<file path="config.mk">
export PLATFORM = asap7
export DESIGN_NAME = fp_operand_align
export DESIGN_NICKNAME = d
export VERILOG_FILES = /design/src/rtl/fp_operand_align.sv
export SDC_FILE = /design/constraint.sdc
export NUM_CORES = 1
export LEC_CHECK = 0
export ABC_AREA = 1
export BUFFER_PORTS_ARGS = -buffer_cell BUFx4_ASAP7_75t_R
export CELL_PAD_IN_SITES_DETAIL_PLACEMENT = 0
export CELL_PAD_IN_SITES_GLOBAL_PLACEMENT = 1
export CORE_ASPECT_RATIO = 0.9
export CORE_UTILIZATION = 37
export CORNER = TC
export CTS_BUF_LIST = BUFx4_ASAP7_75t_R
export DETAILED_ROUTE_END_ITERATION = 12
export GPL_TIMING_DRIVEN = 0
export PLACE_DENSITY = 0.67
export SYNTH_ARGS = -nofsm -noshare
export SYNTH_HDL_FRONTEND = slang
export SYNTH_SLANG_ARGS = --single-unit
</file>
<file path="constraint.sdc">
# times in ps, capacitances in fF
create_clock -name clk -period 720 [get_ports clk]
set_input_delay 36 -clock clk [delete_from_list [all_inputs] [get_ports clk]]
set_output_delay 36 -clock clk [all_outputs]
set_load 1 [all_outputs]
</file>
<file path="src/rtl/fp_operand_align.sv">
// rtl/fp_operand_align.sv - fetch, classify, order and align an IEEE-754 single operand pair
//
// Fetches one A/B operand pair from the operand memory. A load_data pulse
// requests the pair, and a_in/b_in are captured after FETCH_LAT cycles.
// The block then classifies both operands, orders them by magnitude and
// right-aligns the smaller mantissa with guard/round/sticky bits. The result
// is offered to the add/sub core over a valid/ready handshake.
//
// Ports:
//   clk, rst               clock, synchronous active-high reset
//   start                  request next pair (honoured in IDLE or OUT only)
//   load_data              1-cycle fetch request to operand memory
//   a_in, b_in             operand pair from memory
//   busy                   high in every state except IDLE
//   out_valid, out_ready   result handshake
//   swapped .. class_b     aligned result fields

module fp_operand_align #(
    parameter int FETCH_LAT = 2
) (
    input  logic        clk,
    input  logic        rst,
    input  logic        start,
    output logic        load_data,
    input  logic [31:0] a_in,
    input  logic [31:0] b_in,
    output logic        busy,
    output logic        out_valid,
    input  logic        out_ready,
    output logic        swapped,
    output logic        sign_big,
    output logic        sign_small,
    output logic [7:0]  exp_big,
    output logic [7:0]  exp_diff,
    output logic [26:0] mant_big,
    output logic [26:0] mant_small,
    output logic [3:0]  class_a,
    output logic [3:0]  class_b
);

    localparam int CW = (FETCH_LAT > 1) ? $clog2(FETCH_LAT) : 1;

    typedef enum logic [2:0] {
        S_IDLE,
        S_REQ,
        S_WAIT,
        S_ALIGN,
        S_OUT
    } state_t;

    typedef struct packed {
        logic        swapped;
        logic        sign_big;
        logic        sign_small;
        logic [7:0]  exp_big;
        logic [7:0]  exp_diff;
        logic [26:0] mant_big;
        logic [26:0] mant_small;
        logic [3:0]  class_a;
        logic [3:0]  class_b;
    } res_t;

    state_t         state_q, state_d;
    logic [CW-1:0]  cnt_q, cnt_d;
    logic           load_data_q, load_data_d;
    logic           busy_q, busy_d;
    logic           out_valid_q, out_valid_d;
    logic [31:0]    a_q, a_d;
    logic [31:0]    b_q, b_d;
    res_t           res_q, res_d;

    // {nan, inf, denorm, zero}; all-zero means a normal number
    function automatic logic [3:0] classify(input logic [31:0] x);
        logic e_zero;
        logic e_ones;
        logic f_zero;
        e_zero = (x[30:23] == 8'h00);
        e_ones = (x[30:23] == 8'hFF);
        f_zero = (x[22:0] == 23'h0);
        return {e_ones & ~f_zero, e_ones & f_zero, e_zero & ~f_zero, e_zero & f_zero};
    endfunction

    // Denormals use exponent 1 with no hidden bit so they share the normal scale
    function automatic logic [7:0] eff_exp(input logic [31:0] x);
        return (x[30:23] == 8'h00) ? 8'h01 : x[30:23];
    endfunction

    function automatic logic [26:0] unpack_mant(input logic [31:0] x);
        return {(x[30:23] != 8'h00), x[22:0], 3'b000};
    endfunction

    // Alignment datapath on the captured pair
    logic        swap_c;
    logic [7:0]  exp_big_c;
    logic [7:0]  exp_small_c;
    logic [7:0]  diff_c;
    logic [26:0] m_big_c;
    logic [26:0] m_small_c;
    logic [26:0] lost_mask_c;
    logic [26:0] aligned_c;

    always_comb begin
        // Magnitude compare ignores the sign; ties keep A as the larger operand
        swap_c      = (b_q[30:0] > a_q[30:0]);
        exp_big_c   = swap_c ? eff_exp(b_q) : eff_exp(a_q);
        exp_small_c = swap_c ? eff_exp(a_q) : eff_exp(b_q);
        diff_c      = exp_big_c - exp_small_c;
        m_big_c     = swap_c ? unpack_mant(b_q) : unpack_mant(a_q);
        m_small_c   = swap_c ? unpack_mant(a_q) : unpack_mant(b_q);
        lost_mask_c = ~({27{1'b1}} << diff_c);
        if (diff_c >= 8'd27) begin
            // Everything shifts out; only the sticky survives
            aligned_c = {26'b0, |m_small_c};
        end else begin
            aligned_c = (m_small_c >> diff_c) | {26'b0, |(m_small_c & lost_mask_c)};
        end
    end

    always_comb begin
        state_d     = state_q;
        cnt_d       = cnt_q;
        load_data_d = 1'b0;
        out_valid_d = out_valid_q;
        a_d         = a_q;
        b_d         = b_q;
        res_d       = res_q;

        case (state_q)
            S_IDLE: begin
                if (start) begin
                    state_d     = S_REQ;
                    load_data_d = 1'b1;
                end
            end
            S_REQ: begin
                state_d = S_WAIT;
                cnt_d   = CW'(FETCH_LAT - 1);
            end
            S_WAIT: begin
                if (cnt_q == '0) begin
                    a_d     = a_in;
                    b_d     = b_in;
                    state_d = S_ALIGN;
                end else begin
                    cnt_d = cnt_q - CW'(1);
                end
            end
            S_ALIGN: begin
                res_d.swapped    = swap_c;
                res_d.sign_big   = swap_c ? b_q[31] : a_q[31];
                res_d.sign_small = swap_c ? a_q[31] : b_q[31];
                res_d.exp_big    = exp_big_c;
                res_d.exp_diff   = diff_c;
                res_d.mant_big   = m_big_c;
                res_d.mant_small = aligned_c;
                res_d.class_a    = classify(a_q);
                res_d.class_b    = classify(b_q);
                out_valid_d      = 1'b1;
                state_d          = S_OUT;
            end
            S_OUT: begin
                // Result fields stay frozen here until the transfer
                if (out_ready) begin
                    out_valid_d = 1'b0;
                    if (start) begin
                        state_d     = S_REQ;
                        load_data_d = 1'b1;
                    end else begin
                        state_d = S_IDLE;
                    end
                end
            end
            default: begin
                state_d     = S_IDLE;
                out_valid_d = 1'b0;
            end
        endcase

        busy_d = (state_d != S_IDLE);
    end

    always_ff @(posedge clk) begin
        if (rst) begin
            state_q     <= S_IDLE;
            cnt_q       <= '0;
            load_data_q <= 1'b0;
            busy_q      <= 1'b0;
            out_valid_q <= 1'b0;
            a_q         <= '0;
            b_q         <= '0;
            res_q       <= '0;
        end else begin
            state_q     <= state_d;
            cnt_q       <= cnt_d;
            load_data_q <= load_data_d;
            busy_q      <= busy_d;
            out_valid_q <= out_valid_d;
            a_q         <= a_d;
            b_q         <= b_d;
            res_q       <= res_d;
        end
    end

    assign load_data  = load_data_q;
    assign busy       = busy_q;
    assign out_valid  = out_valid_q;
    assign swapped    = res_q.swapped;
    assign sign_big   = res_q.sign_big;
    assign sign_small = res_q.sign_small;
    assign exp_big    = res_q.exp_big;
    assign exp_diff   = res_q.exp_diff;
    assign mant_big   = res_q.mant_big;
    assign mant_small = res_q.mant_small;
    assign class_a    = res_q.class_a;
    assign class_b    = res_q.class_b;

endmodule

</file>
==> results of run 1 <==
-- worst min-delay path, stage by stage --
cell and delay [ps]:
BUFx2 15, BUFx4 24, BUFx2 18, OA21x2 22
-- layout by cell type, fill, tap and decap left out, types with 10 or more instances in the layout --
master / count
BUFx2: 225
INVx1: 199
NAND2x1: 170
BUFx4: 167
AOI21x1: 159
DFFHQNx1: 149
OA21x2: 144
NOR2x1: 136
AO21x1: 119
OAI21x1: 103
AND2x2: 33
XOR2x2: 28
AND3x1: 26
NAND3x1: 17
XNOR2x2: 17
OR3x1: 16
OA211x2: 16
BUFx3: 10
-- flip-flops by register name, summed over array words and instances (netlist names) --
register and flops:
out_valid 1, cnt_q 1, busy 1, exp_big 8, mant_small 27, exp_diff 8
class_b 4, sign_big 1, swapped 1, sign_small 1, b_q 32, mant_big 24
a_q 32, load_data 1, class_a 4, state_q 3
-- where the power goes --
group | total [W] | internal [W] | switching (W) | leakage, nW
clock | 0.000149 | 0.0000548 | 0.0000944 | 3.21
sequential | 0.000291 | 0.000274 | 0.0000169 | 32.9
combinational | 0.00155 | 0.000533 | 0.00101 | 157
-- path summary, 6_finish.rpt --
| check | start | to | slack (ps) |
|---|---|---|---|
| max reg2reg | b_q[28] | mant_small[19] | 48 |
| min reg2reg | a_q[31] | a_q[31] | 55 |
| max | b_q[28] | mant_small[19] | 48 |
| min | a_in[29] | a_q[29] | 11 |
-- metrics by stage --
stage	hold slack [ps]	instances	instance area, sq um
after floorplan	43.2	1492	168
after global placement	55.5	1787	188
after detailed placement	56.3	1787	188
after CTS	2.20	1949	200
after global routing	0.120	1958	201
final	11.4	1958	201
-- cells by family (layout without fill, tap and decap cells) --
| kind of cell | after synthesis | count (layout) | share of synthesized area [%] |
|---|---|---|---|
| xor+xnor | 46 | 46 | 4.39 |
| compound gates | 549 | 549 | 35.0 |
| other cells | 1 | 3 | 0.0260 |
| flops | 149 | 149 | 25.8 |
| simple gates | 437 | 437 | 24.4 |
| buf+inv | 308 | 626 | 10.5 |
-- repair_timing --
item	CTS	global route
endpoints found under the hold margin	77	9
hold buffers	131	9
resized for setup	0	0
-- per-layer routing --
metal | GRT usage, % | vias up | share of wire, %
M2 | 27.2 | 7579 | 44
M6 | 0 | 0 | 0
M5 | 2.70 | 0 | 2.3
M4 | 2.67 | 111 | 6.3
M3 | 21.5 | 616 | 47
M7 | 0 | - | 0
M1 | - | 5478 | -
-- cell type report --
type	count	share of cell area (%)
Buffer	106	4.31
Clock buffer	20	1.02
Clock inverter	11	0.392
Inverter	202	4.45
Multi-Input combinational cell	1032	53.4
Sequential cell	149	21.6
Tap cell	148	2.15
Tie cell	3	0.0654
Timing Repair Buffer	287	12.6
==> flow_metrics.env, run 1 <==
export IMPL_cts_inserted_buffers=17
export IMPL_finalPower_w=0.00199
export IMPL_p_leak_nw=193
export IMPL_maxSlewHeadroom_pct=67.1
export IMPL_multiInputGateArea_sq_um=107
export IMPL_slew_violations=0
export IMPL_synthArstFlopShare_pct=0
export IMPL_first_pass_iters=2
export IMPL_dp_worst_setup_slack_ps=56.8
export IMPL_cts_tree="done"
export IMPL_avgSynthCellArea_sq_um=0.113
export IMPL_grt_max_degree=17
export IMPL_wire_per_inst_microns=2.52
export IMPL_synth_seq_cells=149
export IMPL_period_needed_ps=672
export IMPL_io_pins=152
export IMPL_wl_m2_microns=2170
export IMPL_crit_path_frequent_cell="AOI21x1"
export IMPL_fill_cells=2526
export IMPL_cp_end_kind="register"
export IMPL_cpLargestDelayFamily="simple AND/OR/NAND/NOR gates"
export IMPL_gp_congestion=0.588
export IMPL_cpPeakStageDelay_ps=80
export IMPL_cp_arrival_ps=741
export IMPL_seq_area_frac_synth_pct=25.8
export IMPL_grt_remaining_overflow=0
export IMPL_path_depth=22
export IMPL_critPathBufInv=3
export IMPL_die_w_microns=24.5
export IMPL_synth_cell_types=38
export IMPL_crit_chain="XNOR2x1, INVx3, NOR2x2, NAND2x2, NOR2x2, AND2x2, OAI21x1, AOI21x1, BUFx6f, NAND2x1, AOI21x1, AOI21x1, NOR2x2, NOR3x1, OAI21x1, BUFx3, OR3x1, AOI21x1, NOR3x1, NOR2x1, NAND2x1, AOI21x1"
export IMPL_rsz0062_at_grt="false"
export IMPL_timing_hold_violations_final=0
export IMPL_critPathLaunchType="register"
export IMPL_vias_per_cell=7.04
export IMPL_antenna_diode_count=0
export IMPL_critical_path_class="reg2reg"
export IMPL_grt_pass1_wl_microns=7310
export IMPL_worstMarginPinSlew_ps=105
export IMPL_cts_sinks=149
export IMPL_setup_slack_ps=48.0
export IMPL_synth_top_area_share_pct=25.8
export IMPL_wl_m4_microns=310
export IMPL_core_sq_um=448
export IMPL_tns_ps=0
export IMPL_maxCapViolations=0
export IMPL_postCtsSetupBuffers=0
export IMPL_status="finished clean"
export IMPL_dieHeight_microns=22.2
export IMPL_grt_total_usage_pct=11.1
export IMPL_rows=74
export IMPL_r2r_cells=22
export IMPL_cts_root_buffer="BUFx4"
export IMPL_clock_latency_ps=87
export IMPL_wirelength_microns=4930
export IMPL_ys_top_cells_by_area="DFFHQNx1 26%, AOI21x1 11%, NAND2x1 8.8%, OA21x2 8.7%, OAI21x1 7.1%"
export IMPL_syn_area_sq_um=168
export IMPL_power_density_mw_per_mm2=9890
export IMPL_postRouteAntennaNets=0
export IMPL_seq_area_sq_um=43.4
export IMPL_hp_class="in2reg"
export IMPL_m3WireLength_microns=2340
export IMPL_dieArea_sq_um=544
export IMPL_drc_errors=0
export IMPL_place_hpwl_microns=3970
export IMPL_grt_pass1_vias=12700
export IMPL_h_tree_depth=4
export IMPL_vias=13800
export IMPL_cts_buffer_depth=2
export IMPL_fin_crit_sh_pct=93.3
export IMPL_skew_ps=9.14
export IMPL_irDropWorstVdd_mv=3.97
export IMPL_max_freq_ghz=1.49
export IMPL_required_ps=789
export IMPL_drive_above_1_share_pct=37.3
export IMPL_fin_util_pct=44.8
export IMPL_syn_inst=1490
export IMPL_slowest_stage="DFFHQNx1"
export IMPL_synth_most_common_cell="INVx1"
export IMPL_worstPathMaxFanout=10
export IMPL_yosys_warnings=1
export IMPL_synth_flop_cell="DFFHQNx1"
export IMPL_setup_viol=0
export IMPL_first_iter_violations=145
export IMPL_synth_common_cells="199 x INVx1, 170 x NAND2x1, 159 x AOI21x1"
export IMPL_area_growth_pct=19.3
export IMPL_whs_path_depth=4
export IMPL_clk_pin_slew_ps=27
export IMPL_final_nets=1866
export IMPL_portBuffers=147
export IMPL_initial_core_util_pct=37.6
export IMPL_synth_top_area_cell="DFFHQNx1"
Note: power is estimated with default switching activity, not from simulation.
==> run 2: changes to the inputs <==
--- a/config.mk
+++ b/config.mk
@@ -7,6 +7,7 @@
 export LEC_CHECK = 0
 export ABC_AREA = 1
 export BUFFER_PORTS_ARGS = -buffer_cell BUFx4_ASAP7_75t_R
+export CAP_MARGIN = 10
 export CELL_PAD_IN_SITES_DETAIL_PLACEMENT = 0
 export CELL_PAD_IN_SITES_GLOBAL_PLACEMENT = 1
 export CORE_ASPECT_RATIO = 0.9
==> constraint.sdc (replaced) <==
# times in ps, capacitances in fF
create_clock -name clk -period 860 [get_ports clk]
set_input_delay 43 -clock clk [delete_from_list [all_inputs] [get_ports clk]]
set_output_delay 43 -clock clk [all_outputs]
set_load 1 [all_outputs]
==> run 2 against run 1 <==
Effect of this change:
- combinational power shrank 17%
- design area down 0.47%
- worst setup slack better by 140 ps
- sequential power decreased by 16%
- final cell count is 0.66% lower
- clock power fell by 16%
- flip-flop and latch count did not move
- global-route usage about the same
- critical path depth grew 2
- sequential share of layout area is 0.10 points higher
- critical path type unchanged
- critical endpoint is now mant_small[13]
- largest power group unchanged
==> flow_metrics.env, run 2 (synthesis gave the netlist of run 1 again) <==
export IMPL_holdCritStartpoint="a_in[5]"
export IMPL_cts_resized=0
export IMPL_grt_pass1_vias=12600
export IMPL_final_cells=1945
export IMPL_required_ps=928
export IMPL_die_w_microns=24.5
export IMPL_clk_pin_slew_ps=28
export IMPL_io_pins=152
export IMPL_cts_root_buffer="BUFx4"
export IMPL_critical_path_class="reg2reg"
export IMPL_dieHeight_microns=22.2
export IMPL_rsz0062_at_grt="false"
export IMPL_hp_class="in2reg"
export IMPL_final_cell_mix="212 x BUFx2, 199 x INVx1, 170 x NAND2x1, 167 x BUFx4, 159 x AOI21x1"
export IMPL_dieArea_sq_um=544
export IMPL_m4_usage_pct=2.67
export IMPL_postRouteAntennaNets=0
export IMPL_cts_sinks=149
export IMPL_area_growth_pct=18.7
export IMPL_reg2reg_setup_slack_ps=185
export IMPL_worstMarginPinSlew_ps=107
export IMPL_grt_total_usage_pct=11.1
export IMPL_hold_slack_ps=12.1
export IMPL_maxCapViolations=0
export IMPL_grt_remaining_overflow=0
export IMPL_p_leak_nw=192
export IMPL_first_iter_violations=158
export IMPL_grt_max_degree=17
export IMPL_wire_per_inst_microns=2.54
export IMPL_hold_path_end="a_q[5]"
export IMPL_rows=74
export IMPL_tns_ps=0
export IMPL_timing_hold_violations_final=0
export IMPL_max_freq_ghz=1.48
export IMPL_h_tree_depth=4
export IMPL_rr_endpoint="mant_small[13]"
export IMPL_power_density_mw_per_mm2=8320
export IMPL_dp_cells=1787
export IMPL_whs_path_depth=3
export IMPL_antenna_diode_count=0
export IMPL_setup_viol=0
export IMPL_clock_latency_ps=88
export IMPL_finalPower_w=0.00166
export IMPL_period_needed_ps=675
export IMPL_drive_above_1_share_pct=36.8
export IMPL_core_sq_um=448
export IMPL_r2r_start="b_q[28]"
export IMPL_m3WireLength_microns=2350
export IMPL_wl_m2_microns=2180
export IMPL_portBuffers=147
export IMPL_r2r_cells=24
export IMPL_final_nets=1853
export IMPL_status="finished clean"
export IMPL_grt_pass1_wl_microns=7310
export IMPL_m2_usage_pct=27.3
export IMPL_irDropWorstVdd_mv=3.32
export IMPL_cts_tree="done"
export IMPL_drc_errors=0
export IMPL_wl_m4_microns=296
export IMPL_cp_end_kind="register"
export IMPL_slew_violations=0
export IMPL_cts_buffer_depth=2
export IMPL_first_pass_iters=3
export IMPL_grt_most_used_layer="M2"
export IMPL_worstPathMaxFanout=10
export IMPL_cp_arrival_ps=743
export IMPL_cts_inserted_buffers=17
export IMPL_layout_commonest_cell="BUFx2"
export IMPL_maxSlewHeadroom_pct=66.5
export IMPL_vias_per_cell=7.11
export IMPL_gp_congestion=0.588
export IMPL_initial_core_util_pct=37.6
export IMPL_fin_crit_sh_pct=78.5
export IMPL_skew_ps=9.65
export IMPL_wirelength_microns=4930
export IMPL_m3_usage_pct=21.5
export IMPL_vias=13800
export IMPL_place_hpwl_microns=3970
export IMPL_critPathLaunchType="register"
[run 2: cell count changes in the layout (fill, tap and decap cells not counted), sizes merged]
cell	before	now
BUF	413	400
[run 2: worst max path at each step]
stage	from	endpoint	slack, ps
3_5_place_dp	b_q[28]	mant_small[9]	197
5_1_grt	b_q[28]	mant_small[13]	161
4_1_cts	b_q[28]	mant_small[13]	191
6_report	b_q[28]	mant_small[13]	185
3_3_place_gp	b_q[28]	mant_small[13]	197
2_1_floorplan	b_q[28]	mant_small[0]	278
[run 2: worst max-delay path, cell delays in order (launching register included)]
cell	delay, ps
DFFHQNx1	82
XNOR2x1	44
INVx3	24
NOR2x2	22
NAND2x2	18
NOR2x2	21
AND2x2	28
OAI21x1	17
AOI21x1	54
BUFx6f	42
NAND2x1	13
AOI21x1	21
AOI21x1	20
OAI21x1	23
OAI21x1	17
AOI21x1	31
BUFx6f	32
NAND2x1	18
NAND2x1	17
OAI21x1	19
NOR2x1	20
AOI21x1	16
AOI21x1	17
NAND2x1	14
AOI21x1	13
[run 2: cell type report]
type,count,area [sq um]
Fill cell,2517,248
Timing Repair Buffer,274,24.3
Multi-Input combinational cell,1032,107
Buffer,106,8.65
Sequential cell,149,43.4
Inverter,202,8.94
Tap cell,148,4.32
Tie cell,3,0.131
Clock inverter,11,0.787
Clock buffer,20,2.04
[run 2: layer usage]
layer | up-vias | part of all wire (%)
M6 | 0 | 0
M5 | 0 | 2.2
M7 | - | 0
M3 | 582 | 48
M1 | 5452 | -
M4 | 113 | 6.0
M2 | 7677 | 44
[run 2: metrics by stage]
step,instance area [sq um],util [%],worst slack (ps)
4_1_cts,199,44.5,191
3_5_place_dp,188,41.9,197
2_1_floorplan,168,-,278
5_1_grt,200,44.6,161
3_3_place_gp,188,41.9,197
6_report,200,44.6,185
[run 2: repair_timing]
action	in CTS	in global routing
hold buffers	119	8
hold endpoints to repair	66	8
setup buffers	0	0
[run 2: where the power goes]
group,leakage [nW],internal (W),total (W),switching [W]
combinational,156,0.000445,0.00129,0.000848
clock,3.21,0.0000459,0.000125,0.0000793
sequential,32.9,0.000230,0.000244,0.0000141
==> run 3: changes to the inputs <==
--- a/config.mk
+++ b/config.mk
@@ -16,7 +16,7 @@
 export CTS_BUF_LIST = BUFx4_ASAP7_75t_R
 export DETAILED_ROUTE_END_ITERATION = 12
 export GPL_TIMING_DRIVEN = 0
-export PLACE_DENSITY = 0.67
+export PLACE_DENSITY = 0.7
 export SYNTH_ARGS = -nofsm -noshare
 export SYNTH_HDL_FRONTEND = slang
 export SYNTH_SLANG_ARGS = --single-unit
==> constraint.sdc (replaced) <==
# times in ps, capacitances in fF
create_clock -name clk -period 620 [get_ports clk]
set_input_delay 31 -clock clk [delete_from_list [all_inputs] [get_ports clk]]
set_output_delay 31 -clock clk [all_outputs]
set_load 1 [all_outputs]
==> run 3 against run 2 <==
Effect of this change:
- register-to-register slack got worse by 170 ps
- largest power group unchanged
- first-iteration DRC count increased by 30%
- worst setup slack worse by 170 ps
- maximum frequency grew 12%
- sequential share of layout area is 0.87 points lower
- global-route usage down 0.11 points
- design area grew 4.3%
- largest cell class unchanged
- critical path depth increased by 1
- die area unchanged
- worst hold slack worse by 7.1 ps
- sequential power rose by 38%
==> flow_metrics.env, run 3 (synthesis gave the netlist of run 1 again) <==
export IMPL_wirelength_microns=4940
export IMPL_hp_class="in2reg"
export IMPL_required_ps=686
export IMPL_cts_tree="done"
export IMPL_clk_pin_slew_ps=29
export IMPL_final_cell_mix="230 x BUFx2, 198 x INVx1, 166 x BUFx4, 159 x NAND2x1, 159 x AOI21x1"
export IMPL_die_w_microns=24.5
export IMPL_timing_hold_violations_final=0
export IMPL_tns_ps=0
export IMPL_fill_cells=2422
export IMPL_setup_viol=0
export IMPL_m4_usage_pct=2.25
export IMPL_layout_commonest_cell="BUFx2"
export IMPL_cts_sinks=149
export IMPL_area_growth_pct=23.8
export IMPL_dieArea_sq_um=544
export IMPL_m2_usage_pct=27.4
export IMPL_drc_errors=0
export IMPL_portBuffers=147
export IMPL_finalPower_w=0.00244
export IMPL_vias=14300
export IMPL_critical_path_class="reg2reg"
export IMPL_clock_latency_ps=87
export IMPL_grt_remaining_overflow=0
export IMPL_initial_core_util_pct=37.6
export IMPL_power_density_mw_per_mm2=11700
export IMPL_core_sq_um=448
export IMPL_rsz0062_at_grt="true"
export IMPL_rows=74
export IMPL_cts_buffer_depth=2
export IMPL_m3_usage_pct=21.6
export IMPL_status="finished clean"
export IMPL_worstPathMaxFanout=6
export IMPL_first_pass_iters=4
export IMPL_h_tree_depth=4
export IMPL_p_leak_nw=204
export IMPL_maxSlewHeadroom_pct=68.1
export IMPL_worstMarginPinSlew_ps=102
export IMPL_grt_total_usage_pct=11.0
export IMPL_grt_pass1_wl_microns=7320
export IMPL_irDropWorstVdd_mv=4.86
export IMPL_fin_crit_sh_pct=97.1
export IMPL_dp_worst_setup_slack_ps=-36.8
export IMPL_final_nets=1933
export IMPL_setup_slack_ps=17.7
export IMPL_cp_arrival_ps=669
export IMPL_wire_per_inst_microns=2.44
export IMPL_postRouteAntennaNets=0
export IMPL_grt_max_degree=17
export IMPL_maxCapViolations=0
export IMPL_io_pins=152
export IMPL_skew_ps=10.6
export IMPL_critPathLaunchType="register"
export IMPL_vias_per_cell=7.06
export IMPL_drive_above_1_share_pct=40.6
export IMPL_grt_pass1_vias=12800
export IMPL_slew_violations=0
export IMPL_hold_slack_ps=5.02
export IMPL_cts_root_buffer="BUFx4"
export IMPL_grt_most_used_layer="M2"
export IMPL_first_iter_violations=206
export IMPL_period_needed_ps=602
export IMPL_cp_end_kind="register"
export IMPL_gp_congestion=0.613
export IMPL_max_freq_ghz=1.66
export IMPL_antenna_diode_count=0
export IMPL_cts_inserted_buffers=17
export IMPL_place_hpwl_microns=3900
export IMPL_dieHeight_microns=22.2
==> run 3: changes by cell type in the layout (fill, tap and decap cells not counted), sizes merged <==
cell	before	now
CKINVDC	0	2
INV	213	212
BUF	400	479
==> run 3: stage by stage <==
stage | instances | utilization (%) | cell area (sq um)
final | 2025 | 46.5 | 208
after global routing | 2025 | 46.5 | 208
after CTS | 1965 | 45.2 | 202
after detailed placement | 1787 | 41.9 | 188
after global placement | 1787 | 41.9 | 188
after floorplan | 1492 | - | 168
==> run 3: timing repair <==
action / in CTS / in global routing
gates cloned: 0 / 2
hold endpoints to repair: 74 / 23
hold buffers: 130 / 23
setup buffers: 17 / 35
setup endpoints to repair: 28 / 26
gates resized for setup: 14 / 26
pin swaps: 6 / 30
==> run 3: layout make-up <==
class                           count  area (sq um)  area share [%]
Timing Repair Buffer              354          31.1            14.9
Multi-Input combinational cell   1032           108            51.8
Tie cell                            3         0.131          0.0630
Clock buffer                       19          1.94           0.931
Tap cell                          148          4.32            2.07
Sequential cell                   149          43.5            20.9
Buffer                            106          8.97            4.30
Clock inverter                     12          1.40           0.672
Inverter                          202          8.98            4.31
==> run 3: critical path: stages, from the launching register on <==
cell and delay [ps]:
DFFHQNx1 58, BUFx6f 22, XNOR2x1 26, INVx3 14
NOR2x2 20, NAND2x2 15, NOR2x2 22, AND2x4 25
OAI21x1 15, AOI21x1 22, BUFx6f 25, BUFx3 19
NOR2x1 12, OAI21x1 23, OAI21x1 23, OAI21x1 19
AOI21x1 18, AOI21x1 35, BUFx6f 31, AO21x1 26
NAND2x1 13, AOI21x1 20, NAND2x1 20, NAND3x1 21
NAND2x1 13, AOI21x1 13
==> run 3: routing by layer <==
| metal | routed length [microns] | vias up |
|---|---|---|
| M3 | 2350 | 671 |
| M1 | - | 5611 |
| M6 | 0 | 0 |
| M5 | 98 | 0 |
| M7 | 0 | - |
| M2 | 2150 | 7912 |
| M4 | 334 | 109 |
==> run 3: final timing paths <==
check	startpoint	depth (start not counted)	end	slack, ps
max reg2reg	a_q[28]	25	mant_small[15]	18
min reg2reg	a_q[31]	1	a_q[31]	57
max	a_q[28]	25	mant_small[15]	18
min	out_ready	4	out_valid	5
==> run 3: power breakdown <==
group	leakage, nW	internal (W)	switching, W
sequential	33.2	0.000319	0.0000177
combinational	168	0.000707	0.00121
clock	3.37	0.0000634	0.000117
